--- src/rtl/mem_wait_ctrl.sv ---
// mem_wait_ctrl: GBA-style bus wait-state generator.
// Decodes the region of each accepted CPU access and classifies the access as
// sequential or non-sequential. It then stalls the bus for the configured
// number of wait cycles. It also flags illegal accesses (writes to read-only
// regions, reserved size encoding) with a one-cycle abort pulse.
module mem_wait_ctrl #(
    parameter int unsigned EWRAM_WAIT = 2,
    parameter int unsigned IO_WAIT    = 0
) (
    input  logic        clk,
    input  logic        rst_n,
    input  logic [31:0] addr,
    input  logic [1:0]  size,
    input  logic        write,
    input  logic        mreq,
    input  logic [15:0] waitcnt,
    output logic        pause,
    output logic        abort,
    output logic        seq
);

    typedef enum logic [1:0] {
        MEM_SIZE_BYTE = 2'd0,
        MEM_SIZE_HALF = 2'd1,
        MEM_SIZE_WORD = 2'd2,
        MEM_SIZE_RESR = 2'd3
    } mem_size_e;

    typedef enum logic {
        ST_IDLE = 1'b0,
        ST_WAIT = 1'b1
    } state_e;

    typedef enum logic [2:0] {
        RG_BIOS  = 3'd0,
        RG_EWRAM = 3'd1,
        RG_IWRAM = 3'd2,
        RG_IO    = 3'd3,
        RG_WS0   = 3'd4,
        RG_WS1   = 3'd5,
        RG_WS2   = 3'd6,
        RG_SRAM  = 3'd7
    } region_e;

    localparam logic [3:0] EWRAM_W = 4'(EWRAM_WAIT);
    localparam logic [3:0] IO_W    = 4'(IO_WAIT);

    // Non-sequential wait table shared by the cartridge ROM/SRAM fields.
    function automatic logic [3:0] n_wait(input logic [1:0] f);
        logic [3:0] w;
        case (f)
            2'd0:    w = 4'd4;
            2'd1:    w = 4'd3;
            2'd2:    w = 4'd2;
            default: w = 4'd8;
        endcase
        return w;
    endfunction

    state_e      r_state;
    state_e      w_state_nxt;
    logic [3:0]  r_cnt;
    logic [3:0]  w_cnt_nxt;
    logic        r_prev_valid;
    logic [31:0] r_prev_addr;
    logic        r_abort;
    logic        r_seq;

    mem_size_e   w_size;
    region_e     w_region;
    logic        w_accept;
    logic        w_resr;
    logic        w_illegal_wr;
    logic        w_err;
    logic [31:0] w_step;
    logic        w_is_seq;
    logic [3:0]  w_n;
    logic [3:0]  w_s;
    logic [3:0]  w_wait;
    logic        w_unused;

    assign w_unused = ^waitcnt[15:11];

    assign pause    = (r_state == ST_WAIT);
    assign abort    = r_abort;
    assign seq      = r_seq;

    assign w_size   = mem_size_e'(size);
    assign w_accept = mreq & ~pause;
    assign w_resr   = (w_size == MEM_SIZE_RESR);
    assign w_step   = 32'd1 << size;

    // Region decode from address bits [27:24].
    always_comb begin
        w_region = RG_BIOS;
        case (addr[27:24])
            4'h0, 4'h1:             w_region = RG_BIOS;
            4'h2:                   w_region = RG_EWRAM;
            4'h3:                   w_region = RG_IWRAM;
            4'h4, 4'h5, 4'h6, 4'h7: w_region = RG_IO;
            4'h8, 4'h9:             w_region = RG_WS0;
            4'hA, 4'hB:             w_region = RG_WS1;
            4'hC, 4'hD:             w_region = RG_WS2;
            default:                w_region = RG_SRAM;
        endcase
    end

    assign w_illegal_wr = write & ((w_region == RG_BIOS) || (w_region == RG_WS0) ||
                                   (w_region == RG_WS1)  || (w_region == RG_WS2));
    assign w_err        = w_resr | w_illegal_wr;

    // A 128 KiB boundary restarts the cartridge burst, so it is never sequential.
    assign w_is_seq = r_prev_valid &&
                      (r_prev_addr[27:24] == addr[27:24]) &&
                      (addr == r_prev_addr + w_step) &&
                      (addr[16:0] != '0);

    // Per-region N and S wait counts from the live waitcnt value.
    always_comb begin
        w_n = '0;
        w_s = '0;
        case (w_region)
            RG_EWRAM: begin
                w_n = EWRAM_W;
                w_s = EWRAM_W;
            end
            RG_IO: begin
                w_n = IO_W;
                w_s = IO_W;
            end
            RG_WS0: begin
                w_n = n_wait(waitcnt[3:2]);
                w_s = waitcnt[4] ? 4'd1 : 4'd2;
            end
            RG_WS1: begin
                w_n = n_wait(waitcnt[6:5]);
                w_s = waitcnt[7] ? 4'd1 : 4'd4;
            end
            RG_WS2: begin
                w_n = n_wait(waitcnt[9:8]);
                w_s = waitcnt[10] ? 4'd1 : 4'd8;
            end
            RG_SRAM: begin
                w_n = n_wait(waitcnt[1:0]);
                w_s = n_wait(waitcnt[1:0]);
            end
            default: begin
                w_n = '0;
                w_s = '0;
            end
        endcase
    end

    assign w_wait = w_err ? '0 : (w_is_seq ? w_s : w_n);

    // State and wait-counter register.
    always_ff @(posedge clk or negedge rst_n) begin
        if (!rst_n) begin
            r_state <= ST_IDLE;
            r_cnt   <= '0;
        end else begin
            r_state <= w_state_nxt;
            r_cnt   <= w_cnt_nxt;
        end
    end

    // Next-state logic: load the wait on acceptance, count down while stalled.
    always_comb begin
        w_state_nxt = r_state;
        w_cnt_nxt   = r_cnt;
        case (r_state)
            ST_IDLE: begin
                if (w_accept && (w_wait != '0)) begin
                    w_state_nxt = ST_WAIT;
                    w_cnt_nxt   = w_wait;
                end
            end
            ST_WAIT: begin
                if (r_cnt <= 4'd1) begin
                    w_state_nxt = ST_IDLE;
                    w_cnt_nxt   = '0;
                end else begin
                    w_cnt_nxt   = r_cnt - 4'd1;
                end
            end
            default: begin
                w_state_nxt = ST_IDLE;
                w_cnt_nxt   = '0;
            end
        endcase
    end

    // Previous-access tracking used for sequential classification.
    always_ff @(posedge clk or negedge rst_n) begin
        if (!rst_n) begin
            r_prev_valid <= 1'b0;
            r_prev_addr  <= '0;
        end else if (w_accept) begin
            if (w_resr) begin
                r_prev_valid <= r_prev_valid;
            end else if (w_illegal_wr) begin
                r_prev_valid <= 1'b0;
            end else begin
                r_prev_valid <= 1'b1;
                r_prev_addr  <= addr;
            end
        end else if (!pause && !mreq) begin
            r_prev_valid <= 1'b0;
        end
    end

    // Registered one-cycle abort pulse and sequential flag of the last acceptance.
    always_ff @(posedge clk or negedge rst_n) begin
        if (!rst_n) begin
            r_abort <= 1'b0;
            r_seq   <= 1'b0;
        end else begin
            r_abort <= w_accept & w_err;
            if (w_accept) begin
                r_seq <= w_err ? 1'b0 : w_is_seq;
            end
        end
    end

endmodule

--- config.mk ---
export PLATFORM = asap7
export DESIGN_NAME = mem_wait_ctrl
export DESIGN_NICKNAME = d
export VERILOG_FILES = /design/src/rtl/mem_wait_ctrl.sv
export SDC_FILE = /design/constraint.sdc
export NUM_CORES = 1
export LEC_CHECK = 0
export ABC_AREA = 1
export BUFFER_PORTS_ARGS = -buffer_cell BUFx4_ASAP7_75t_R
export CORE_ASPECT_RATIO = 1.4
export CORE_UTILIZATION = 55
export CORNER = TC
export CTS_BUF_LIST = BUFx4_ASAP7_75t_R BUFx8_ASAP7_75t_R
export DETAILED_ROUTE_END_ITERATION = 8
export GPL_TIMING_DRIVEN = 0
export PLACE_DENSITY = 0.8
export SYNTH_ARGS = -nofsm -noshare
export SYNTH_HDL_FRONTEND = slang
export SYNTH_SLANG_ARGS = --single-unit
--- constraint.sdc ---
# times in ps, capacitances in fF
create_clock -name clk -period 470 [get_ports clk]
set_clock_uncertainty 5 [all_clocks]
set_input_delay 23.5 -clock clk [delete_from_list [all_inputs] [get_ports clk]]
set_output_delay 23.5 -clock clk [all_outputs]
set_load 0.5 [all_outputs]
==> results of run 1 <==
## cell usage after synthesis, drive strengths merged
cell,instances
AND2,19
AND3,26
AND4,5
AO21,39
AO221,3
AO32,1
AOI21,22
AOI211,1
AOI22,3
BUF,14
DFFASRHQN,40
INV,68
NAND2,52
NAND3,23
NOR2,88
NOR3,7
OA21,4
OA211,1
OAI21,20
OAI22,3
OR3,5
OR4,1
TIEHI,1
XNOR2,15
XOR2,41
## sequential cells by signal, summed over array words and instances (netlist names)
name,count
r_prev_addr,32
abort,1
r_prev_valid,1
pause,1
seq,1
r_cnt,4
## logic make-up (layout without fill, tap and decap cells)
kind of cell,after synthesis,in the layout
and+or+nand+nor,226,226
AOI/OAI and AO/OA,97,97
DFF,40,40
xor gates and xnor gates,56,56
buffers and inverters,82,207
other,1,40
## area by class of cell
cell class	instances	area share (%)
Sequential cell	40	19.1
Timing Repair Buffer	117	13.2
Tie cell	40	2.21
Multi-Input combinational cell	379	55.1
Clock buffer	7	1.08
Inverter	68	3.95
Tap cell	92	3.38
Buffer	14	1.89
Clock inverter	1	0.0919
## worst paths after layout
kind                                                    end  slack [ps]  cells past startpoint
worst max-delay path                   r_cnt[0]$_DFFE_PN0P_         -29                     20
worst min-delay path            r_prev_addr[29]$_DFFE_PN0P_           5                      3
worst max register to register         r_cnt[0]$_DFFE_PN0P_         -29                     20
worst min register to register              seq$_DFFE_PN0P_          65                      2
max in group asynchronous        r_prev_addr[6]$_DFFE_PN0P_         392                      3
min in group asynchronous       r_prev_addr[21]$_DFFE_PN0P_          27                      3
## report_power, final
| group | leakage, nW | internal [W] | total (W) | switching [W] |
|---|---|---|---|---|
| Combinational | 50.6 | 0.000191 | 0.000387 | 0.000196 |
| Clock | 1.15 | 0.0000343 | 0.0000686 | 0.0000343 |
| Sequential | 6.67 | 0.000135 | 0.000176 | 0.0000406 |
## metal layers
| metal | GRT usage [%] | vias to the layer above | part of all wire, % |
|---|---|---|---|
| M7 | 0 | - | 0 |
| M6 | 0 | 0 | 0 |
| M5 | 2.92 | 0 | 3.6 |
| M4 | 1.64 | 43 | 5.3 |
| M3 | 26.3 | 196 | 60 |
| M2 | 19.1 | 2724 | 31 |
| M1 | - | 1878 | - |
## stage by stage
step                      instances  hold slack [ps]  setup slack (ps)  util, %
after floorplan                 541            -2.66             0.472        -
after global placement          681             40.0             -44.5     64.9
after detailed placement        681             40.1             -57.9     64.9
after CTS                       743             3.80             -16.5     69.7
after global routing            758             3.26             -41.4     71.3
final                           758             5.44             -29.2     71.3
## layout by cell type, fill, tap and decap left out, drive strengths merged, types with 7 or more instances in the layout
master / instances
OAI21: 20
NAND2: 52
TIEHI: 40
INV: 69
AOI21: 22
DFFASRHQN: 40
NAND3: 23
AND3: 26
AO21: 39
AND2: 19
BUF: 138
XNOR2: 15
NOR2: 88
XOR2: 41
NOR3: 7
## critical path, cell delays in order, from the launching register on
cell,delay (ps)
DFFASRHQNx1,69
NOR2x1,29
NAND2x2,14
NOR2x1,17
INVx1,13
NOR2x1,15
AOI21x1,22
BUFx3,27
XOR2x2,33
AOI21x1,10
NAND3x1,21
NOR2x1,14
NAND2x1,19
NOR2x2,19
NAND2x2,22
AOI21x1,21
NAND2x2,19
NAND2x1,12
OAI21x1,38
NAND3x1,17
NAND2x1,18
## repair_timing
action                     CTS  global route
gates resized for setup      2             8
hold buffers                34             0
setup buffers               20            15
hold endpoints to repair    72             0
setup endpoints to repair    5             5
pin swaps                   11            27
==> out/qor.csv, run 1 <==
metric;value;unit
syn_to_final_growth;26.1;%
synth_top_area_share;24.1;%
dp_hpwl;1070;µm
initial_utilization;56.5;%
clk_path_buf_depth;2;
grt_max_degree;41;
status;finished with violations;
fin_setup_tns;-116;ps
overflow;0;
min_path_type;primary input to register;
cts_buffers;5;
fin_nets;719;
synth.top_cells.by_area;DFFASRHQNx1 (24%), NOR2x1 (11%), XOR2x2 (9.9%), NAND2x1 (5.8%), AO21x1 (5.4%);
power_density;7970;nW/µm²
slew_viol_final;0;
ant_nets;0;
synth_compound_area_share;16.6;%
core;111;µm²
synthesis.area;62.9;µm²
synth_comb_area_leader;simple AND/OR/NAND/NOR gates;
first_global_vias;4706;
clk_pin_slew;25;ps
htreeDepth;2;
syn_area_per_cell;0.125;µm²
rsz0062_at_grt;true;
synthCells;502;
seq_area;15.2;µm²
cp-start-kind;register;
synth-xor-area-share;14.4;%
vias;4841;
crit_start;r_prev_addr[9]$_DFFE_PN0P_;
clk_latency;57;ps
post_drt_wl_per_cell;1.78;µm
tightest_slew;183;ps
total_power;0.000632;W
fill_cells;608;
required;505;ps
gp_congestion;0.581;
fp.dieW;11.0;µm
drive_gt1_share;36.8;%
routed-wl-m4;72;µm
grt.total_usage;10.5;%
dieArea;162;µm²
via_per_inst;6.39;
ys_seq_area_share;24.1;%
row_count;46;
drtIter0Drc;34;
wirelength;1350;µm
reg2reg_from;r_prev_addr[9]$_DFFE_PN0P_;
post_dp_cell_area;72.2;µm²
hold_viol_final;0;
m2_length;421;µm
first_pass_iters;4;
diodes;0;
io_buffers;48;
worst_slack;-29.2;ps
worstPathArrival;534;ps
hold_start;addr[29];
io_pins;57;
yosys.area.top_type;DFFASRHQNx1;
cts_tree;built;
drv_cap;0;
violations;negative setup slack;
drc;0;
wl_m3;807;µm
synth-simple-area-share;37.5;%
final_area;79.3;µm²
multiInputGateArea;43.7;µm²
p_leak;58.5;nW
crit_fanout;5;
peakVddDrop;2.31;mV
cts_root_buffer;BUFx4;
yosys.cell_types.count;38;
grt_pass1_wl;2180;µm
fmax;2000;MHz
end_kind;register;
path_class;register to register;
min_period;499;ps
setup_viol;5;
slew_headroom;43.0;%
die_y;14.7;µm
period_share;106;%
synthAdderAreaFrac;0;%
ys_ff_latch;40;
yosysWarningCount;1;
cts_sinks;40;
No activity file was read; power rests on OpenSTA's default activity.
==> inputs of run 2 (changes only) <==
--- a/config.mk
+++ b/config.mk
@@ -7,6 +7,7 @@
 export LEC_CHECK = 0
 export ABC_AREA = 1
 export BUFFER_PORTS_ARGS = -buffer_cell BUFx4_ASAP7_75t_R
+export CAP_MARGIN = 20
 export CORE_ASPECT_RATIO = 1.4
 export CORE_UTILIZATION = 55
 export CORNER = TC
==> constraint.sdc (replaced) <==
# times in ps, capacitances in fF
create_clock -name clk -period 420 [get_ports clk]
set_clock_uncertainty 5 [all_clocks]
set_input_delay 21 -clock clk [delete_from_list [all_inputs] [get_ports clk]]
set_output_delay 21 -clock clk [all_outputs]
set_load 0.5 [all_outputs]
==> run 2 against run 1 <==
The flow still finishes with violations (negative setup slack). Cell count shrank 1.3%. Critical path type unchanged. Global-route usage fell by 0.23 points. Clock power grew 3.2%. Power is 9.5% higher. Register-to-register slack lost 38 ps. Critical endpoint is now pause$_DFF_PN0_. First-iteration DRC count rose by 130%.
==> out/qor.csv, run 2 (same netlist as run 1, synthesis figures left out) <==
metric;value;unit
most-common-layout-cells;NOR2x1 (80), INVx1 (63), BUFx4 (55);
peakVddDrop;2.87;mV
vias;4675;
fp.dieW;11.0;µm
drtIter0Drc;78;
layout.cells.most_common;NOR2x1;
status;finished with violations;
period_share;116;%
reg2reg_from;r_prev_addr[7]$_DFFE_PN0P_;
slew_viol_final;0;
fin_nets;709;
top_register;r_prev_addr;
cp-start-kind;register;
tightest_slew;186;ps
rr_worst_depth;19;
wl_m3;802;µm
first_global_vias;4701;
grt_max_degree;41;
clk_pin_slew;26;ps
slew_headroom;41.8;%
diodes;0;
top_regs;r_prev_addr (32), r_cnt (4);
fin_setup_tns;-328;ps
m2_length;413;µm
fmax;2050;MHz
clkPwrFrac;10.2;%
initial_utilization;56.5;%
grt.total_usage;10.3;%
drc;0;
pwr-share-seq;28.6;%
row_count;46;
htreeDepth;2;
setup_viol;5;
intPower;0.000391;W
post_dp_cell_area;72.3;µm²
hold_viol_final;0;
clk_latency;58;ps
hold_start;addr[20];
p_leak;57.3;nW
worstPathArrival;521;ps
violations;negative setup slack;
cts_buffers;5;
largest_reg_flops;32;
syn_to_final_growth;24.8;%
final_area;78.5;µm²
clk_path_buf_depth;2;
p_sw;0.000301;W
routed-wl-m4;70;µm
switching_share;43.6;%
required;454;ps
dp_slack;-91.1;ps
worst_slack;-67.3;ps
path_class;register to register;
end_kind;register;
gp_congestion;0.581;
grt_pass1_wl;2150;µm
r2r_end;pause$_DFF_PN0_;
power_density;8810;nW/µm²
post-route-util;70.5;%
regToRegSetupSlack;-67;ps
ant_nets;0;
die_y;14.7;µm
overflow;0;
min_path_type;primary input to register;
min_to;r_prev_addr[20]$_DFFE_PN0P_;
min_path_cells;3;
wirelength;1320;µm
core;111;µm²
dieArea;162;µm²
post_drt_wl_per_cell;1.76;µm
io_buffers;48;
first_pass_iters;4;
hold_slack;1.74;ps
io_pins;57;
min_period;487;ps
drv_cap;0;
comb_power_share;61.1;%
dp_hpwl;1060;µm
cts_sinks;40;
rsz0062_at_grt;true;
drive_gt1_share;35.8;%
cts_root_buffer;BUFx4;
cts_tree;built;
via_per_inst;6.25;
crit_fanout;5;
run 2: cell count changes in the layout (fill, tap and decap cells not counted):
| cell | before | now |
|---|---|---|
| AND2x2 | 18 | 17 |
| AND2x4 | 1 | 2 |
| BUFx2 | 43 | 44 |
| BUFx3 | 36 | 22 |
| BUFx4 | 53 | 55 |
| BUFx6f | 2 | 5 |
| BUFx8 | 2 | 0 |
| INVx1 | 64 | 63 |
| INVx2 | 2 | 3 |
| INVx3 | 1 | 0 |
| INVx5 | 1 | 2 |
| NAND2x1 | 36 | 37 |
| NAND2x2 | 16 | 15 |
run 2: how the worst max path moves through the flow:
stage | endpoint | slack (ps) | start | cells after the start
2_1_floorplan | r_cnt[1]$_DFFE_PN0P_ | -47 | r_prev_addr[3]$_DFFE_PN0P_ | 19
3_3_place_gp | r_cnt[1]$_DFFE_PN0P_ | -87 | r_prev_addr[10]$_DFFE_PN0P_ | 19
3_5_place_dp | r_cnt[1]$_DFFE_PN0P_ | -91 | r_prev_addr[10]$_DFFE_PN0P_ | 20
4_1_cts | r_cnt[1]$_DFFE_PN0P_ | -66 | r_prev_addr[7]$_DFFE_PN0P_ | 19
5_1_grt | r_cnt[1]$_DFFE_PN0P_ | -80 | r_prev_addr[7]$_DFFE_PN0P_ | 19
6_report | pause$_DFF_PN0_ | -67 | r_prev_addr[7]$_DFFE_PN0P_ | 19
run 2: per-layer routing:
layer  track usage [%]  share of wire, %  up-vias
M7                   0                 0        -
M6                   0                 0        0
M5                2.28               2.5        0
M4                1.46               5.3       35
M3                26.3                61      205
M2                18.6                31     2576
M1                   -                 -     1859
run 2: critical path, cell delays in order, from the launching register on:
cell,delay [ps]
DFFASRHQNx1,78
NOR2x2,23
NAND2x2,20
NOR2x2,17
BUFx3,22
NAND3x1,12
OAI21x1,18
NAND3x1,17
XNOR2x2,38
NAND2x1,13
NOR2x1,16
NAND2x1,21
NOR2x2,19
AND2x4,31
NAND2x2,19
NAND2x2,12
NAND2x1,16
OAI21x1,28
BUFx3,30
NAND2x1,10
run 2: per-stage QoR:
stage | total power, W | cells
floorplan | 0.000532 | 541
global placement | 0.000582 | 681
detailed placement | 0.000587 | 681
CTS | 0.000686 | 742
global route | 0.000715 | 748
finish | 0.000692 | 748
run 2: power groups by stage:
stage                     Combinational [W]  Clock (W)  Sequential, W
after floorplan                    0.000330          0       0.000202
after global placement             0.000373          0       0.000209
after detailed placement           0.000378          0       0.000210
after CTS                          0.000416  0.0000710       0.000198
after global routing               0.000439  0.0000745       0.000201
final                              0.000423  0.0000708       0.000198
run 2: final cells by class:
class	instances	area, µm²
Clock inverter	1	0.102
Timing Repair Buffer	107	9.72
Fill cell	594	32.8
Tap cell	92	2.68
Clock buffer	7	0.714
Sequential cell	40	15.2
Tie cell	40	1.75
Inverter	68	3.15
Buffer	14	1.56
Multi-Input combinational cell	379	43.7
run 2: timing repair:
action                                  CTS  global route
pin swaps                                20            18
endpoints found under the hold margin    72             1
gates resized for setup                   7             2
setup buffers                            19             5
hold buffers                             34             1
endpoints found under the setup margin    5             5
==> inputs of run 3 (changes only) <==
--- a/config.mk
+++ b/config.mk
@@ -14,7 +14,7 @@
 export CTS_BUF_LIST = BUFx4_ASAP7_75t_R BUFx8_ASAP7_75t_R
 export DETAILED_ROUTE_END_ITERATION = 8
 export GPL_TIMING_DRIVEN = 0
-export PLACE_DENSITY = 0.8
+export PLACE_DENSITY_LB_ADDON = 0.25
 export SYNTH_ARGS = -nofsm -noshare
 export SYNTH_HDL_FRONTEND = slang
 export SYNTH_SLANG_ARGS = --single-unit
==> run 3 against run 2 <==
The run still ends with negative setup slack unresolved. Largest power group unchanged. Clock power down 8.1%. Critical path type unchanged. Count of clock-buffer cells in the layout down 2. Power up 1.2%. Non-clock buffer count up 11. Die area unchanged.
==> out/qor.csv, run 3 (same netlist as run 1, synthesis figures left out) <==
metric;value;unit
intPower;0.000395;W
htreeDepth;2;
initial_utilization;56.5;%
first_global_vias;4719;
clk_latency;57;ps
worst_slack;-61.4;ps
violations;negative setup slack;
cts_sinks;40;
drive_gt1_share;37.3;%
first_pass_iters;4;
worstPathArrival;517;ps
slew_viol_final;0;
pwr-share-seq;27.7;%
row_count;46;
cts_tree;built;
hold_viol_final;0;
peakVddDrop;2.96;mV
hold_start;addr[29];
power_density;8810;nW/µm²
dp_hpwl;1070;µm
setup_viol;5;
switching_share;43.6;%
top_register;r_prev_addr;
min_path_type;primary input to register;
gp_congestion;0.582;
reg2reg_from;r_prev_addr[9]$_DFFE_PN0P_;
vias;4668;
grt_pass1_wl;2190;µm
rsz0062_at_grt;true;
clk_pin_slew;25;ps
comb_power_share;63.1;%
io_buffers;48;
fp.dieW;11.0;µm
drtIter0Drc;72;
clk_path_buf_depth;2;
largest_reg_flops;32;
crit_start;r_prev_addr[9]$_DFFE_PN0P_;
post_drt_wl_per_cell;1.75;µm
post_dp_cell_area;72.3;µm²
p_sw;0.000306;W
slew_headroom;42.5;%
fmax;2080;MHz
drv_cap;0;
most-common-layout-cells;NOR2x1 (80), INVx1 (61), BUFx4 (53);
min_period;481;ps
path_class;register to register;
final_area;79.5;µm²
top_regs;r_prev_addr (32), r_cnt (4);
via_per_inst;6.15;
io_pins;57;
diodes;0;
tightest_slew;184;ps
drc;0;
dieArea;162;µm²
total_power;0.000701;W
fin_nets;720;
seq_area;15.2;µm²
core;111;µm²
status;finished with violations;
grt.total_usage;10.6;%
crit_fanout;5;
cp-start-kind;register;
wirelength;1330;µm
cts_root_buffer;BUFx4;
multiInputGateArea;43.7;µm²
clkPwrFrac;9.3;%
syn_to_final_growth;26.3;%
end_kind;register;
p_leak;58.7;nW
fill_cells;603;
die_y;14.7;µm
ant_nets;0;
required;456;ps
cts_buffers;5;
overflow;0;
grt_max_degree;41;
period_share;115;%
layout.cells.most_common;NOR2x1;
## run 3: layout make-up
| class | instances | area share (%) |
|---|---|---|
| Inverter | 68 | 4.00 |
| Clock buffer | 5 | 0.642 |
| Sequential cell | 40 | 19.1 |
| Timing Repair Buffer | 118 | 13.4 |
| Multi-Input combinational cell | 379 | 55.0 |
| Tie cell | 40 | 2.20 |
| Buffer | 14 | 1.96 |
| Tap cell | 92 | 3.37 |
| Clock inverter | 3 | 0.275 |
## run 3: metal layers
layer	vias up	global-route usage (%)	wire length (µm)	part of all wire [%]
M7	-	0	0	0
M6	0	0	0	0
M5	0	2.51	37	2.8
M4	32	1.74	68	5.1
M3	175	27.2	811	61
M2	2577	18.7	414	31
M1	1884	-	-	-
## run 3: power groups by stage
stage	registers (W)	clock network (W)	logic [W]
after detailed placement	0.000209	0	0.000378
after CTS	0.000194	0.0000658	0.000438
after global routing	0.000196	0.0000692	0.000460
after floorplan	0.000202	0	0.000330
after global placement	0.000209	0	0.000374
final	0.000194	0.0000651	0.000442
## run 3: timing repair
item	CTS	global route
endpoints found under the setup margin	5	5
setup buffers	33	2
pin swaps	17	7
hold buffers	34	1
cloned	0	0
resized for setup	10	2
hold endpoints to repair	72	1
## run 3: critical path, cell delays in order, from the launching register on
cell         delay (ps)
DFFASRHQNx1          67
NOR2x1               27
NAND2x2              23
NOR2x2               16
AND2x4               23
AOI21x1              27
BUFx3                27
XOR2x2               27
AOI21x1              15
NAND3x1              13
NOR2x1               13
NAND2x1              14
NOR2x2               18
AND2x4               31
NAND2x2              15
NAND2x2              16
NAND2x1              12
OAI21x1              37
NAND3x1              18
NAND2x1              14
## run 3: final timing paths
kind / end / slack, ps / depth (start not counted)
max in group asynchronous: r_prev_addr[5]$_DFFE_PN0P_ / 344 / 3
worst max register to register: r_cnt[2]$_DFFE_PN0P_ / -61 / 19
min in group asynchronous: r_prev_addr[31]$_DFFE_PN0P_ / 23 / 3
worst min-delay path: r_prev_addr[29]$_DFFE_PN0P_ / 1 / 3
worst min register to register: seq$_DFFE_PN0P_ / 67 / 2
worst max-delay path: r_cnt[2]$_DFFE_PN0P_ / -61 / 19
## run 3: stage by stage
stage / TNS [ps] / std cells / utilization (%) / setup slack, ps / hold slack, ps
6_report: -289 / 759 / 71.4 / -61.4 / 1.38
5_1_grt: -374 / 759 / 71.4 / -79.4 / 0.103
4_1_cts: -282 / 756 / 71.1 / -58.6 / 0.483
3_5_place_dp: -461 / 681 / 65.0 / -95.8 / 37.7
3_3_place_gp: -431 / 681 / 65.0 / -90.0 / 37.3
2_1_floorplan: -221 / 541 / - / -47.2 / -5.16
